--- src/rtl/bip2_control_unit.sv ---
// BIP-2 multicycle control unit: fetch/decode/execute sequencer owning the PC and IR.
// Latency: LD/ADD/SUB 4 cycles, HLT 2 cycles to HALT, all other instructions 3 cycles.
// No backpressure: program memory is a fixed one-cycle synchronous read, and strobes are single-cycle pulses.
module bip2_control_unit #(
    parameter int PC_W    = 11,
    parameter int DATA_W  = 11,
    parameter int INSTR_W = 16
) (
    input  logic               clock_i,
    input  logic               reset_i,
    input  logic [INSTR_W-1:0] pm_data_i,
    output logic [PC_W-1:0]    pm_addr_o,
    input  logic               flagZ_i,
    input  logic               flagN_i,
    output logic [1:0]         selA_o,
    output logic               selB_o,
    output logic               wracc_o,
    output logic               op_o,
    output logic [DATA_W-1:0]  operand_o,
    output logic               dm_wr_o,
    output logic               halt_o
);

    localparam int OPC_W = INSTR_W - DATA_W;

    localparam logic [OPC_W-1:0] OPC_HLT  = 5'b00000;
    localparam logic [OPC_W-1:0] OPC_STO  = 5'b00001;
    localparam logic [OPC_W-1:0] OPC_LD   = 5'b00010;
    localparam logic [OPC_W-1:0] OPC_LDI  = 5'b00011;
    localparam logic [OPC_W-1:0] OPC_ADD  = 5'b00100;
    localparam logic [OPC_W-1:0] OPC_ADDI = 5'b00101;
    localparam logic [OPC_W-1:0] OPC_SUB  = 5'b00110;
    localparam logic [OPC_W-1:0] OPC_SUBI = 5'b00111;
    localparam logic [OPC_W-1:0] OPC_BEQ  = 5'b01000;
    localparam logic [OPC_W-1:0] OPC_BNE  = 5'b01001;
    localparam logic [OPC_W-1:0] OPC_BGT  = 5'b01010;
    localparam logic [OPC_W-1:0] OPC_BGE  = 5'b01011;
    localparam logic [OPC_W-1:0] OPC_BLT  = 5'b01100;
    localparam logic [OPC_W-1:0] OPC_BLE  = 5'b01101;
    localparam logic [OPC_W-1:0] OPC_JMP  = 5'b01110;

    typedef enum logic [2:0] {
        ST_FETCH  = 3'd0,
        ST_DECODE = 3'd1,
        ST_MEMRD  = 3'd2,
        ST_EXEC   = 3'd3,
        ST_HALT   = 3'd4
    } state_t;

    state_t               state_q, state_d;
    logic [PC_W-1:0]      pc_q, pc_d;
    logic [INSTR_W-1:0]   ir_q, ir_d;

    logic [OPC_W-1:0]     ir_opc;
    logic [OPC_W-1:0]     pm_opc;
    logic                 branch_taken;
    logic                 acc_wr_dec;
    logic                 sto_dec;

    assign ir_opc    = ir_q[INSTR_W-1:DATA_W];
    assign pm_opc    = pm_data_i[INSTR_W-1:DATA_W];
    assign pm_addr_o = pc_q;
    assign operand_o = ir_q[DATA_W-1:0];

    // State, PC and IR registers; reset may land in any state, including mid-instruction.
    always_ff @(posedge clock_i) begin
        if (reset_i) begin
            state_q <= ST_FETCH;
            pc_q    <= '0;
            ir_q    <= '0;
        end else begin
            state_q <= state_d;
            pc_q    <= pc_d;
            ir_q    <= ir_d;
        end
    end

    // Branch resolution from the live flags; the accumulator was written on an earlier EXEC edge.
    always_comb begin
        branch_taken = 1'b0;
        case (ir_opc)
            OPC_BEQ: branch_taken = flagZ_i;
            OPC_BNE: branch_taken = !flagZ_i;
            OPC_BGT: branch_taken = !flagZ_i && !flagN_i;
            OPC_BGE: branch_taken = !flagN_i;
            OPC_BLT: branch_taken = flagN_i;
            OPC_BLE: branch_taken = flagN_i || flagZ_i;
            OPC_JMP: branch_taken = 1'b1;
            default: branch_taken = 1'b0;
        endcase
    end

    // Next-state sequencing plus IR capture and PC update.
    always_comb begin
        state_d = state_q;
        pc_d    = pc_q;
        ir_d    = ir_q;
        case (state_q)
            ST_FETCH: state_d = ST_DECODE;
            ST_DECODE: begin
                ir_d = pm_data_i;
                case (pm_opc)
                    OPC_LD, OPC_ADD, OPC_SUB: state_d = ST_MEMRD;
                    OPC_HLT:                  state_d = ST_HALT;
                    default:                  state_d = ST_EXEC;
                endcase
            end
            ST_MEMRD: state_d = ST_EXEC;
            ST_EXEC: begin
                state_d = ST_FETCH;
                if (branch_taken) begin
                    pc_d = ir_q[PC_W-1:0];
                end else begin
                    pc_d = pc_q + PC_W'(1);
                end
            end
            ST_HALT: state_d = ST_HALT;
            default: state_d = ST_FETCH;
        endcase
    end

    // Datapath controls decoded from IR; selects hold steadily, strobes are gated to EXEC.
    always_comb begin
        selA_o     = 2'b00;
        selB_o     = 1'b0;
        op_o       = 1'b0;
        acc_wr_dec = 1'b0;
        sto_dec    = 1'b0;
        case (ir_opc)
            OPC_STO:  sto_dec = 1'b1;
            OPC_LD:   begin selA_o = 2'b00; acc_wr_dec = 1'b1; end
            OPC_LDI:  begin selA_o = 2'b01; acc_wr_dec = 1'b1; end
            OPC_ADD:  begin selA_o = 2'b10; selB_o = 1'b1; acc_wr_dec = 1'b1; end
            OPC_ADDI: begin selA_o = 2'b10; selB_o = 1'b0; acc_wr_dec = 1'b1; end
            OPC_SUB:  begin selA_o = 2'b10; selB_o = 1'b1; op_o = 1'b1; acc_wr_dec = 1'b1; end
            OPC_SUBI: begin selA_o = 2'b10; selB_o = 1'b0; op_o = 1'b1; acc_wr_dec = 1'b1; end
            default:  begin end
        endcase
        wracc_o = (state_q == ST_EXEC) && acc_wr_dec;
        dm_wr_o = (state_q == ST_EXEC) && sto_dec;
        halt_o  = (state_q == ST_HALT);
    end

endmodule

--- config.mk ---
export PLATFORM = asap7
export DESIGN_NAME = bip2_control_unit
export DESIGN_NICKNAME = d
export VERILOG_FILES = /design/src/rtl/bip2_control_unit.sv
export SDC_FILE = /design/constraint.sdc
export NUM_CORES = 1
export LEC_CHECK = 0
export ABC_CLOCK_PERIOD_IN_PS = 250
export BUFFER_PORTS_ARGS = -buffer_cell BUFx2_ASAP7_75t_R
export CAP_MARGIN = 20
export CORE_MARGIN = 0.75
export CORE_UTILIZATION = 55
export CORNER = BC
export CTS_CLUSTER_SIZE = 30
export DETAILED_ROUTE_END_ITERATION = 6
export PLACE_DENSITY = 0.82
export SETUP_SLACK_MARGIN = 50.0
export SYNTH_ARGS = -nofsm -noshare
export SYNTH_HDL_FRONTEND = slang
export SYNTH_SLANG_ARGS = --single-unit
--- constraint.sdc ---
# times in ps, capacitances in fF
create_clock -name clock_i -period 250 [get_ports clock_i]
set_input_delay 50 -clock clock_i [delete_from_list [all_inputs] [get_ports clock_i]]
set_output_delay 50 -clock clock_i [all_outputs]
set_load 2 [all_outputs]
==> flow_summary.toml, run 1 <==
[power_and_ir_drop]
power_w = 0.000523
peakVddDrop_mv = 3.17
p_leak_nw = 22.0
p_per_area_mw_per_mm2 = 15700

[setup_path]
ff2ff_setup_slack_ps = 51
reg2reg_from = "pm_addr_o[1]"
cp-start-kind = "flip-flop"
crit_type = "flip-flop to output port"
critPathRequiredTime_ps = 200
crit_fanout = 6
cp-end-kind = "output port"
rr_worst_depth = 5
cp-startpoint = "state_q[0]"
worstPathArrival_ps = 160
r2r_end = "pm_addr_o[9]"

[cells_and_area]
final_nets = 305
diodes = 0
layout-drive-gt1-share_pct = 47.6
syn_to_final_growth_pct = 23.3
final_common_cell = "BUFx2"
layout_common_cells = "51 x BUFx2, 32 x INVx1, 28 x BUFx3"
nFillCells = 239

[floorplanning]
placementRows = 25
boundaryPins = 49
fp.dieArea_sq_um = 72.4
initial_utilization_pct = 57.5
die_w_um = 8.51
die_y_um = 8.51
core_sq_um = 47.0

[place]
place_hpwl_um = 354
place.gp.congestion = 0.518
placement.io_buffers = 48

[synthesis]
synth_cell_type_count = 30
ys_seq_elements = 30
syn_nets = 249
syn_avg_cell_area_sq_um = 0.118
yosys_warnings = 1
yosysSeqAreaShare_pct = 32.4
synthesis.area_sq_um = 27.0
syn_inst = 229

[global_route]
grt_use_total_pct = 9.94
grt_first_pass_wirelength_um = 892
grt_max_degree = 26
m3_usage_pct = 19.0
globalRoutem4Util_pct = 4.06
gr-usage-m2_pct = 21.9
grt_pass1_vias = 2077
grt_overflow = 0
busiest_layer = "M2"

[min_path]
hold_end = "ir_q[1]"
worstHoldStart = "pm_data_i[1]"
worstHoldPathCells = 2
hold_class = "input pin to flip-flop"

[sta]
timing.fmax_ghz = 4.77
setup_viol = 0
tns_ps = 0
maxSlewViolCount = 0
rsz0062_at_grt = "yes"
finalClockSkew_ps = 3.17
layout_min_cycle_time_ps = 210
tightestPinTransition_ps = 113
slew_headroom_pct = 64.8
post-route-period-util_pct = 83.8
hold_viol = 0

[clock_network]
cts_hold_buf = 0
cts_buffer_depth = 2
clock_sinks = 30
clk_pin_slew_ps = 22
cts_buffers = 5
cts_tree = "done"
cts_root_buf = "BUFx2"
clk_latency_ps = 37
htreeDepth = 2

[route]
first_pass_iters = 4
finalWirelength_um = 580
vias = 2252
post_drt_wl_per_cell_um = 1.73
post-route-drc-count = 0
dr.first_iter.drc_count = 54
ant_nets = 0
wl_m3_um = 277
wl_m4_um = 60
wl_m2_um = 213
viasPerCell = 6.70

[run_status]
status = "finished, final reports clean"

[job]
drv_cap = 0
## cell usage after synthesis
cell type,number,area share (%)
OR4x1,5,1.9
AOI22x1,9,4.9
AOI211x1,2,1.3
BUFx2,22,5.9
OR2x2,2,0.65
AO21x1,6,1.9
AND4x1,4,1.5
AO32x1,4,1.7
BUFx6f,2,1.1
OR2x4,1,0.43
DFFHQNx1,30,32
AO221x2,1,0.59
INVx1,36,5.8
INVx2,1,0.22
AND3x1,7,2.3
OR4x2,2,0.86
BUFx12f,1,0.97
OA31x2,1,0.81
NOR2x1,7,2.3
XNOR2x2,1,0.59
OAI21x1,2,0.86
OA211x2,16,6.9
AND2x2,11,3.6
NAND3x1,2,1.2
OA21x2,6,2.3
OR3x1,15,4.9
BUFx3,2,0.65
AO221x1,6,3.2
OR5x1,3,1.3
NAND2x1,22,7.1
## worst max-delay path: stages (launching register included)
cell,delay (ps)
DFFHQNx2,53
OR3x1,29
BUFx6f,15
AOI211x1,9
BUFx3,16
## report_power, final
| group | leakage [nW] | switching, W | internal, W | total [W] |
|---|---|---|---|---|
| Sequential | 5.02 | 0.0000195 | 0.000207 | 0.000226 |
| Clock | 0.576 | 0.0000651 | 0.0000683 | 0.000133 |
| Combinational | 16.5 | 0.0000847 | 0.0000788 | 0.000163 |
## worst max path at each step
stage	endpoint	slack, ps	depth (start not counted)
floorplan	pm_addr_o[9]	44	6
global route	wracc_o	34	4
CTS	wracc_o	42	4
finish	wracc_o	40	4
detailed placement	pm_addr_o[9]	31	7
global placement	pm_addr_o[9]	33	7
## final cells by class
type	instances	area [sq um]	share of cell area (%)
multi-input cells	135	14.4	43.4
well taps	50	1.46	4.37
repair buffers	76	6.14	18.4
clock buffers	8	0.787	2.36
inverters	37	1.69	5.07
flip-flops and latches	30	8.81	26.4
## sequential cells by signal, indices dropped and copies added, names as in the netlist
| name | flops |
|---|---|
| pm_addr_o | 11 |
| ir_q | 16 |
| state_q | 3 |
## routing by layer
metal | vias to the layer above | share of wire, %
M4 | 40 | 10
M5 | 0 | 5.0
M3 | 174 | 48
M1 | 892 | -
M2 | 1146 | 37
M7 | - | 0
M6 | 0 | 0
## metrics by stage
step                instance area, sq um  util, %  setup WS (ps)  hold WS [ps]  std cells
global placement                    30.1     63.9           32.8          47.0        304
finish                              33.3     70.9           40.5          30.5        336
CTS                                 32.5     69.1           42.1          30.0        327
global route                        33.3     70.9           34.4          27.6        336
floorplan                           27.0        -           43.8          44.3        229
detailed placement                  30.1     63.9           30.9          47.0        304
## logic make-up after synthesis
logic type / count (synthesis) / synth area share [%]
AOI/OAI and AO/OA: 53 / 24.5
xor gates and xnor gates: 1 / 0.593
buffers and inverters: 64 / 14.7
DFF: 30 / 32.4
and+or+nand+nor: 81 / 27.9
## repair_timing
action | CTS | global route
gates resized for setup | 14 | 3
setup buffers | 14 | 9
endpoints found under the setup margin | 15 | 8
pin swaps | 4 | 4
gates cloned | 1 | 0
Power figures use the tool's default switching activity.
==> run 2: changes to the inputs <==
--- a/config.mk
+++ b/config.mk
@@ -5,15 +5,16 @@
 export SDC_FILE = /design/constraint.sdc
 export NUM_CORES = 1
 export LEC_CHECK = 0
-export ABC_CLOCK_PERIOD_IN_PS = 250
+export ABC_AREA = 1
+export ABC_CLOCK_PERIOD_IN_PS = 176
 export BUFFER_PORTS_ARGS = -buffer_cell BUFx2_ASAP7_75t_R
 export CAP_MARGIN = 20
 export CORE_MARGIN = 0.75
-export CORE_UTILIZATION = 55
+export CORE_UTILIZATION = 50
 export CORNER = BC
 export CTS_CLUSTER_SIZE = 30
 export DETAILED_ROUTE_END_ITERATION = 6
-export PLACE_DENSITY = 0.82
+export PLACE_DENSITY = 0.78
 export SETUP_SLACK_MARGIN = 50.0
 export SYNTH_ARGS = -nofsm -noshare
 export SYNTH_HDL_FRONTEND = slang
==> constraint.sdc (replaced) <==
# times in ps, capacitances in fF
create_clock -name clock_i -period 176 [get_ports clock_i]
set_input_delay 35.2 -clock clock_i [delete_from_list [all_inputs] [get_ports clock_i]]
set_output_delay 35.2 -clock clock_i [all_outputs]
set_load 2 [all_outputs]
==> run 2 against run 1 <==
The flow now finishes with violations (negative setup slack). Clock power grew 44%. Design area grew 26%. Synthesized area grew 8.0%. First-iteration DRC count shrank 43%. Global-route usage shrank 0.26 points. Setup slack lost 53 ps. Critical path type unchanged. Synthesized cell count grew 8.3%. Wire length grew 8.1%. Core utilization grew 2.1 points. Largest power group is now combinational logic. Total power grew 67%. Sequential power grew 38%. Register-to-register slack lost 54 ps.
==> flow_summary.toml, run 2 <==
[run_status]
status = "complete, but fails checks"
violations = "negative setup slack"

[floorplanning]
die_y_um = 9.14
die_w_um = 9.14
placementRows = 28
core_sq_um = 57.6
boundaryPins = 49
initial_utilization_pct = 50.7
fp.dieArea_sq_um = 83.5

[synthesis]
yosysMostFrequentCell = "OA21x2"
ys_seq_elements = 30
synthTopCellsByArea = "DFFHQNx1 30%, OA21x2 12%, AOI21x1 10%"
syn_nets = 268
synthesis.area_sq_um = 29.2
synth_cell_type_count = 25
yosys_warnings = 1
synth_top_area_share_pct = 30.0
async_reset_ff_share_pct = 0
ys.flop_type = "DFFHQNx1"
yosysSeqAreaShare_pct = 30.0
syn_avg_cell_area_sq_um = 0.118
syn_inst = 248
synthTopCellsByCount = "34 x OA21x2, 31 x INVx1, 30 x DFFHQNx1"
synth_largest_area_cell = "DFFHQNx1"

[cells_and_area]
largest_reg_flops = 16
final_cell_count_no_fill = 411
layout_common_cells = "88 x BUFx3, 34 x OA21x2, 26 x AOI21x1"
final_common_cell = "BUFx3"
finalInstanceArea_sq_um = 42.0
syn_to_final_growth_pct = 43.9
regMostFlops = "ir_q"
diodes = 0
nFillCells = 277
layout-drive-gt1-share_pct = 59.2
final_nets = 374

[sta]
tightestPinTransition_ps = 91.0
post-route-period-util_pct = 107
maxSlewViolCount = 0
hold_viol = 0
rsz0062_at_grt = "yes"
layout_min_cycle_time_ps = 188
slew_headroom_pct = 71.6
fin_hold_ws_ps = 10.5
finalClockSkew_ps = 2.93
timing.fmax_ghz = 5.31
setup_viol = 14
fin_ws_ps = -12.3

[min_path]
worstHoldStart = "pm_data_i[5]"
hold_class = "input pin to flip-flop"

[clock_network]
htreeDepth = 2
cts_hold_buf = 0
clk_pin_slew_ps = 23
clk_latency_ps = 37
cts_tree = "done"
cts_buffers = 5
cts_buffer_depth = 2
clock_sinks = 30
cts_root_buf = "BUFx2"

[setup_path]
critPathRequiredTime_ps = 141
reg2reg_from = "ir_q[12]"
crit_type = "flip-flop to output port"
crit_fanout = 3
cp-startpoint = "state_q[0]"
worstPathArrival_ps = 153
cp-start-kind = "flip-flop"
cp-end-kind = "output port"

[route]
post-route-drc-count = 0
first_pass_iters = 4
ant_nets = 0
vias = 2456
finalWirelength_um = 627
viasPerCell = 5.98
post_drt_wl_per_cell_um = 1.53
dr.first_iter.drc_count = 31

[power_and_ir_drop]
p_comb_share_pct = 42.3
p_per_area_mw_per_mm2 = 20800
p_switching_w = 0.000284
clockPowerShare_pct = 21.8
seqPwrFrac_pct = 35.9
power_w = 0.000874
peakVddDrop_mv = 4.66
swShare_pct = 32.6
p_leak_nw = 31.3
internal_power_w = 0.000589

[place]
place_inst = 346
place_area_sq_um = 34.5
placement.io_buffers = 48
place.gp.congestion = 0.566
place_hpwl_um = 417

[global_route]
grt_first_pass_wirelength_um = 1060
grt_overflow = 0
grt_max_degree = 18
grt_pass1_vias = 2440
grt_use_total_pct = 9.67

[job]
drv_cap = 0
[run 2: final timing paths]
check | cells past startpoint | end | slack [ps]
hold / removal | 2 | ir_q[5] | 10
setup / recovery | 4 | wracc_o | -12
hold reg to reg | 2 | pm_addr_o[3] | 50
setup reg to reg | 10 | pm_addr_o[6] | -3
[run 2: layout make-up]
type                    count  area, sq um  share of cell area [%]
multi-input cells         156         17.2                    41.0
repair buffers            123         11.4                    27.2
flip-flops and latches     30         8.82                    21.0
inverters                  38         2.10                    5.00
well taps                  56         1.63                    3.89
clock buffers               8        0.787                    1.88
[run 2: repair_timing]
item                       CTS  global route
gates resized for setup     56             3
pin swaps                   35            13
setup endpoints to repair   59            59
gates cloned                 2             0
setup buffers               47             8
[run 2: power groups by stage]
stage               logic (W)  clock network [W]  registers [W]
floorplan            0.000219                  0       0.000326
global placement     0.000253                  0       0.000330
detailed placement   0.000255                  0       0.000330
CTS                  0.000353           0.000190       0.000313
global route         0.000385           0.000197       0.000315
finish               0.000370           0.000191       0.000313
[run 2: logic make-up after synthesis]
logic type	share of synthesized area, %
AND/OR/NAND/NOR	24.7
XOR/XNOR	1.10
AO/OA/AOI/OAI	31.0
flip-flops	30.0
buffers and inverters	13.2
[run 2: per-stage QoR]
stage | setup TNS (ps) | util (%) | worst slack [ps]
2_1_floorplan | 0 | - | 0.513
3_3_place_gp | -1.65 | 59.9 | -0.698
3_5_place_dp | -16.8 | 59.9 | -3.19
4_1_cts | -48.1 | 71.4 | -11.9
5_1_grt | -151 | 72.9 | -17.7
6_report | -47.6 | 72.9 | -12.3
[run 2: layer usage]
metal	track usage, %	wire, um	part of all wire (%)
M5	3.12	21	3.3
M6	0	0	0
M3	20.4	322	51
M2	20.4	233	37
M7	0	0	0
M4	2.68	50	8.0
[run 2: critical path, stage by stage (launching register included)]
cell	delay, ps
DFFHQNx1	47
NOR2x2	13
AND2x4	16
OA211x2	25
BUFx3	14
==> run 3: changes to the inputs <==
--- a/config.mk
+++ b/config.mk
@@ -6,15 +6,15 @@
 export NUM_CORES = 1
 export LEC_CHECK = 0
 export ABC_AREA = 1
-export ABC_CLOCK_PERIOD_IN_PS = 176
+export ABC_CLOCK_PERIOD_IN_PS = 205
 export BUFFER_PORTS_ARGS = -buffer_cell BUFx2_ASAP7_75t_R
 export CAP_MARGIN = 20
 export CORE_MARGIN = 0.75
-export CORE_UTILIZATION = 50
+export CORE_UTILIZATION = 55
 export CORNER = BC
 export CTS_CLUSTER_SIZE = 30
 export DETAILED_ROUTE_END_ITERATION = 6
-export PLACE_DENSITY = 0.78
+export PLACE_DENSITY = 0.81
 export SETUP_SLACK_MARGIN = 50.0
 export SYNTH_ARGS = -nofsm -noshare
 export SYNTH_HDL_FRONTEND = slang
==> constraint.sdc (replaced) <==
# times in ps, capacitances in fF
create_clock -name clock_i -period 205 [get_ports clock_i]
set_input_delay 41 -clock clock_i [delete_from_list [all_inputs] [get_ports clock_i]]
set_output_delay 41 -clock clock_i [all_outputs]
set_load 2 [all_outputs]
==> run 3 against run 2 <==
The run now ends clean. Sequential cell count unchanged. Die area decreased by 7.6%. Cell count decreased by 7.3%. Combinational power decreased by 29%. Core utilization increased by 3.2 points. Design area decreased by 7.8%. Critical path depth unchanged. Critical path type unchanged. Largest power group is now sequential cells.
==> flow_summary.toml, run 3 (synthesis gave the netlist of run 2 again) <==
[run_status]
status = "finished, final reports clean"

[place]
place_hpwl_um = 418
place.gp.congestion = 0.533
placement.io_buffers = 48
place_area_sq_um = 33.3

[route]
vias = 2381
ant_nets = 0
post_drt_wl_per_cell_um = 1.60
post-route-drc-count = 0
first_pass_iters = 3
viasPerCell = 6.25
dr.first_iter.drc_count = 25
finalWirelength_um = 611

[sta]
layout_min_cycle_time_ps = 194
setup_viol = 0
tns_ps = 0
slew_headroom_pct = 70.0
tightestPinTransition_ps = 96.1
hold_viol = 0
post-route-period-util_pct = 94.8
timing.fmax_ghz = 5.15
maxSlewViolCount = 0
finalClockSkew_ps = 3.02
fin_hold_ws_ps = 16.5
rsz0062_at_grt = "yes"

[cells_and_area]
fin_util_pct = 76.2
diodes = 0
regArea_sq_um = 8.85
layout-drive-gt1-share_pct = 55.3
finalInstanceArea_sq_um = 38.7
final_nets = 348
multi_input_area_sq_um = 17.1
final_common_cell = "BUFx3"
syn_to_final_growth_pct = 32.6
largest_reg_flops = 16
regMostFlops = "ir_q"
layout_common_cells = "53 x BUFx3, 40 x BUFx2, 34 x OA21x2"
nFillCells = 242

[clock_network]
cts_buffer_depth = 2
clk_latency_ps = 37
clock_sinks = 30
clk_pin_slew_ps = 22
cts_tree = "done"
htreeDepth = 2
cts_root_buf = "BUFx2"
cts_buffers = 5

[global_route]
grt_use_total_pct = 10.0
grt_overflow = 0
grt_first_pass_wirelength_um = 976
grt_pass1_vias = 2248
grt_max_degree = 20

[power_and_ir_drop]
p_per_area_mw_per_mm2 = 17900
p_leak_nw = 27.6
peakVddDrop_mv = 4.57

[floorplanning]
placementRows = 26
core_sq_um = 50.8
boundaryPins = 49
fp.dieArea_sq_um = 77.2
initial_utilization_pct = 57.5
die_w_um = 8.78
die_y_um = 8.78

[job]
drv_cap = 0

[setup_path]
critPathRequiredTime_ps = 164
crit_fanout = 3
cp-end-kind = "output port"
worstPathArrival_ps = 153
crit_type = "flip-flop to output port"
cp-start-kind = "flip-flop"

[min_path]
hold_class = "input pin to flip-flop"
## run 3: cell count changes in the layout (fill, tap and decap cells not counted), moves of 3 or more
cell,change
BUFx3,-35
BUFx2,+15
INVx1,+3
BUFx6f,-8
## run 3: path summary, 6_finish.rpt
check	startpoint	to	cells after the start	slack (ps)
setup / recovery	state_q[1]	wracc_o	4	11
hold / removal	pm_data_i[4]	ir_q[4]	2	16
setup reg to reg	ir_q[13]	pm_addr_o[2]	10	20
hold reg to reg	ir_q[10]	pm_addr_o[10]	3	49
## run 3: stage by stage
step | cells | power (W) | setup WS (ps)
2_1_floorplan | 248 | 0.000464 | 29.5
3_3_place_gp | 332 | 0.000489 | 17.2
3_5_place_dp | 332 | 0.000491 | 15.7
4_1_cts | 368 | 0.000676 | 4.46
5_1_grt | 381 | 0.000713 | 6.03
6_report | 381 | 0.000694 | 10.7
## run 3: report_power, final
group	total (W)	internal [W]	leakage [nW]	switching, W
logic	0.000262	0.000127	21.8	0.000135
clock network	0.000161	0.0000833	0.576	0.0000780
registers	0.000271	0.000253	5.19	0.0000178
total	0.000694	0.000463	27.6	0.000231
## run 3: worst max-delay path: stages (launching register included)
cell and delay (ps):
DFFHQNx1 47, NOR2x2 13, AND2x4 16, OA211x2 25, BUFx3 14
## run 3: final cells by class
| class | count | area share (%) |
|---|---|---|
| Multi-Input combinational cell | 156 | 44.1 |
| Sequential cell | 30 | 22.9 |
| Timing Repair Buffer | 96 | 21.7 |
| Inverter | 38 | 5.12 |
| Tap cell | 52 | 3.92 |
| Clock buffer | 8 | 2.03 |
| Timing Repair inverter | 1 | 0.226 |
## run 3: metal layers
| layer | vias up | global-route usage (%) | wire length (um) |
|---|---|---|---|
| M6 | 0 | 0 | 0 |
| M3 | 150 | 21.1 | 311 |
| M1 | 945 | - | - |
| M4 | 35 | 2.95 | 56 |
| M7 | - | 0 | 0 |
| M2 | 1251 | 20.3 | 218 |
| M5 | 0 | 4.00 | 25 |
## run 3: repair_timing
| action | 4_1_cts | 5_1_grt |
|---|---|---|
| pin swaps | 23 | 9 |
| endpoints found under the setup margin | 46 | 44 |
| gates cloned | 3 | 0 |
| hold buffers | 0 | 0 |
| setup buffers | 25 | 13 |
| gates resized for setup | 35 | 8 |
| hold endpoints to repair | 0 | 0 |
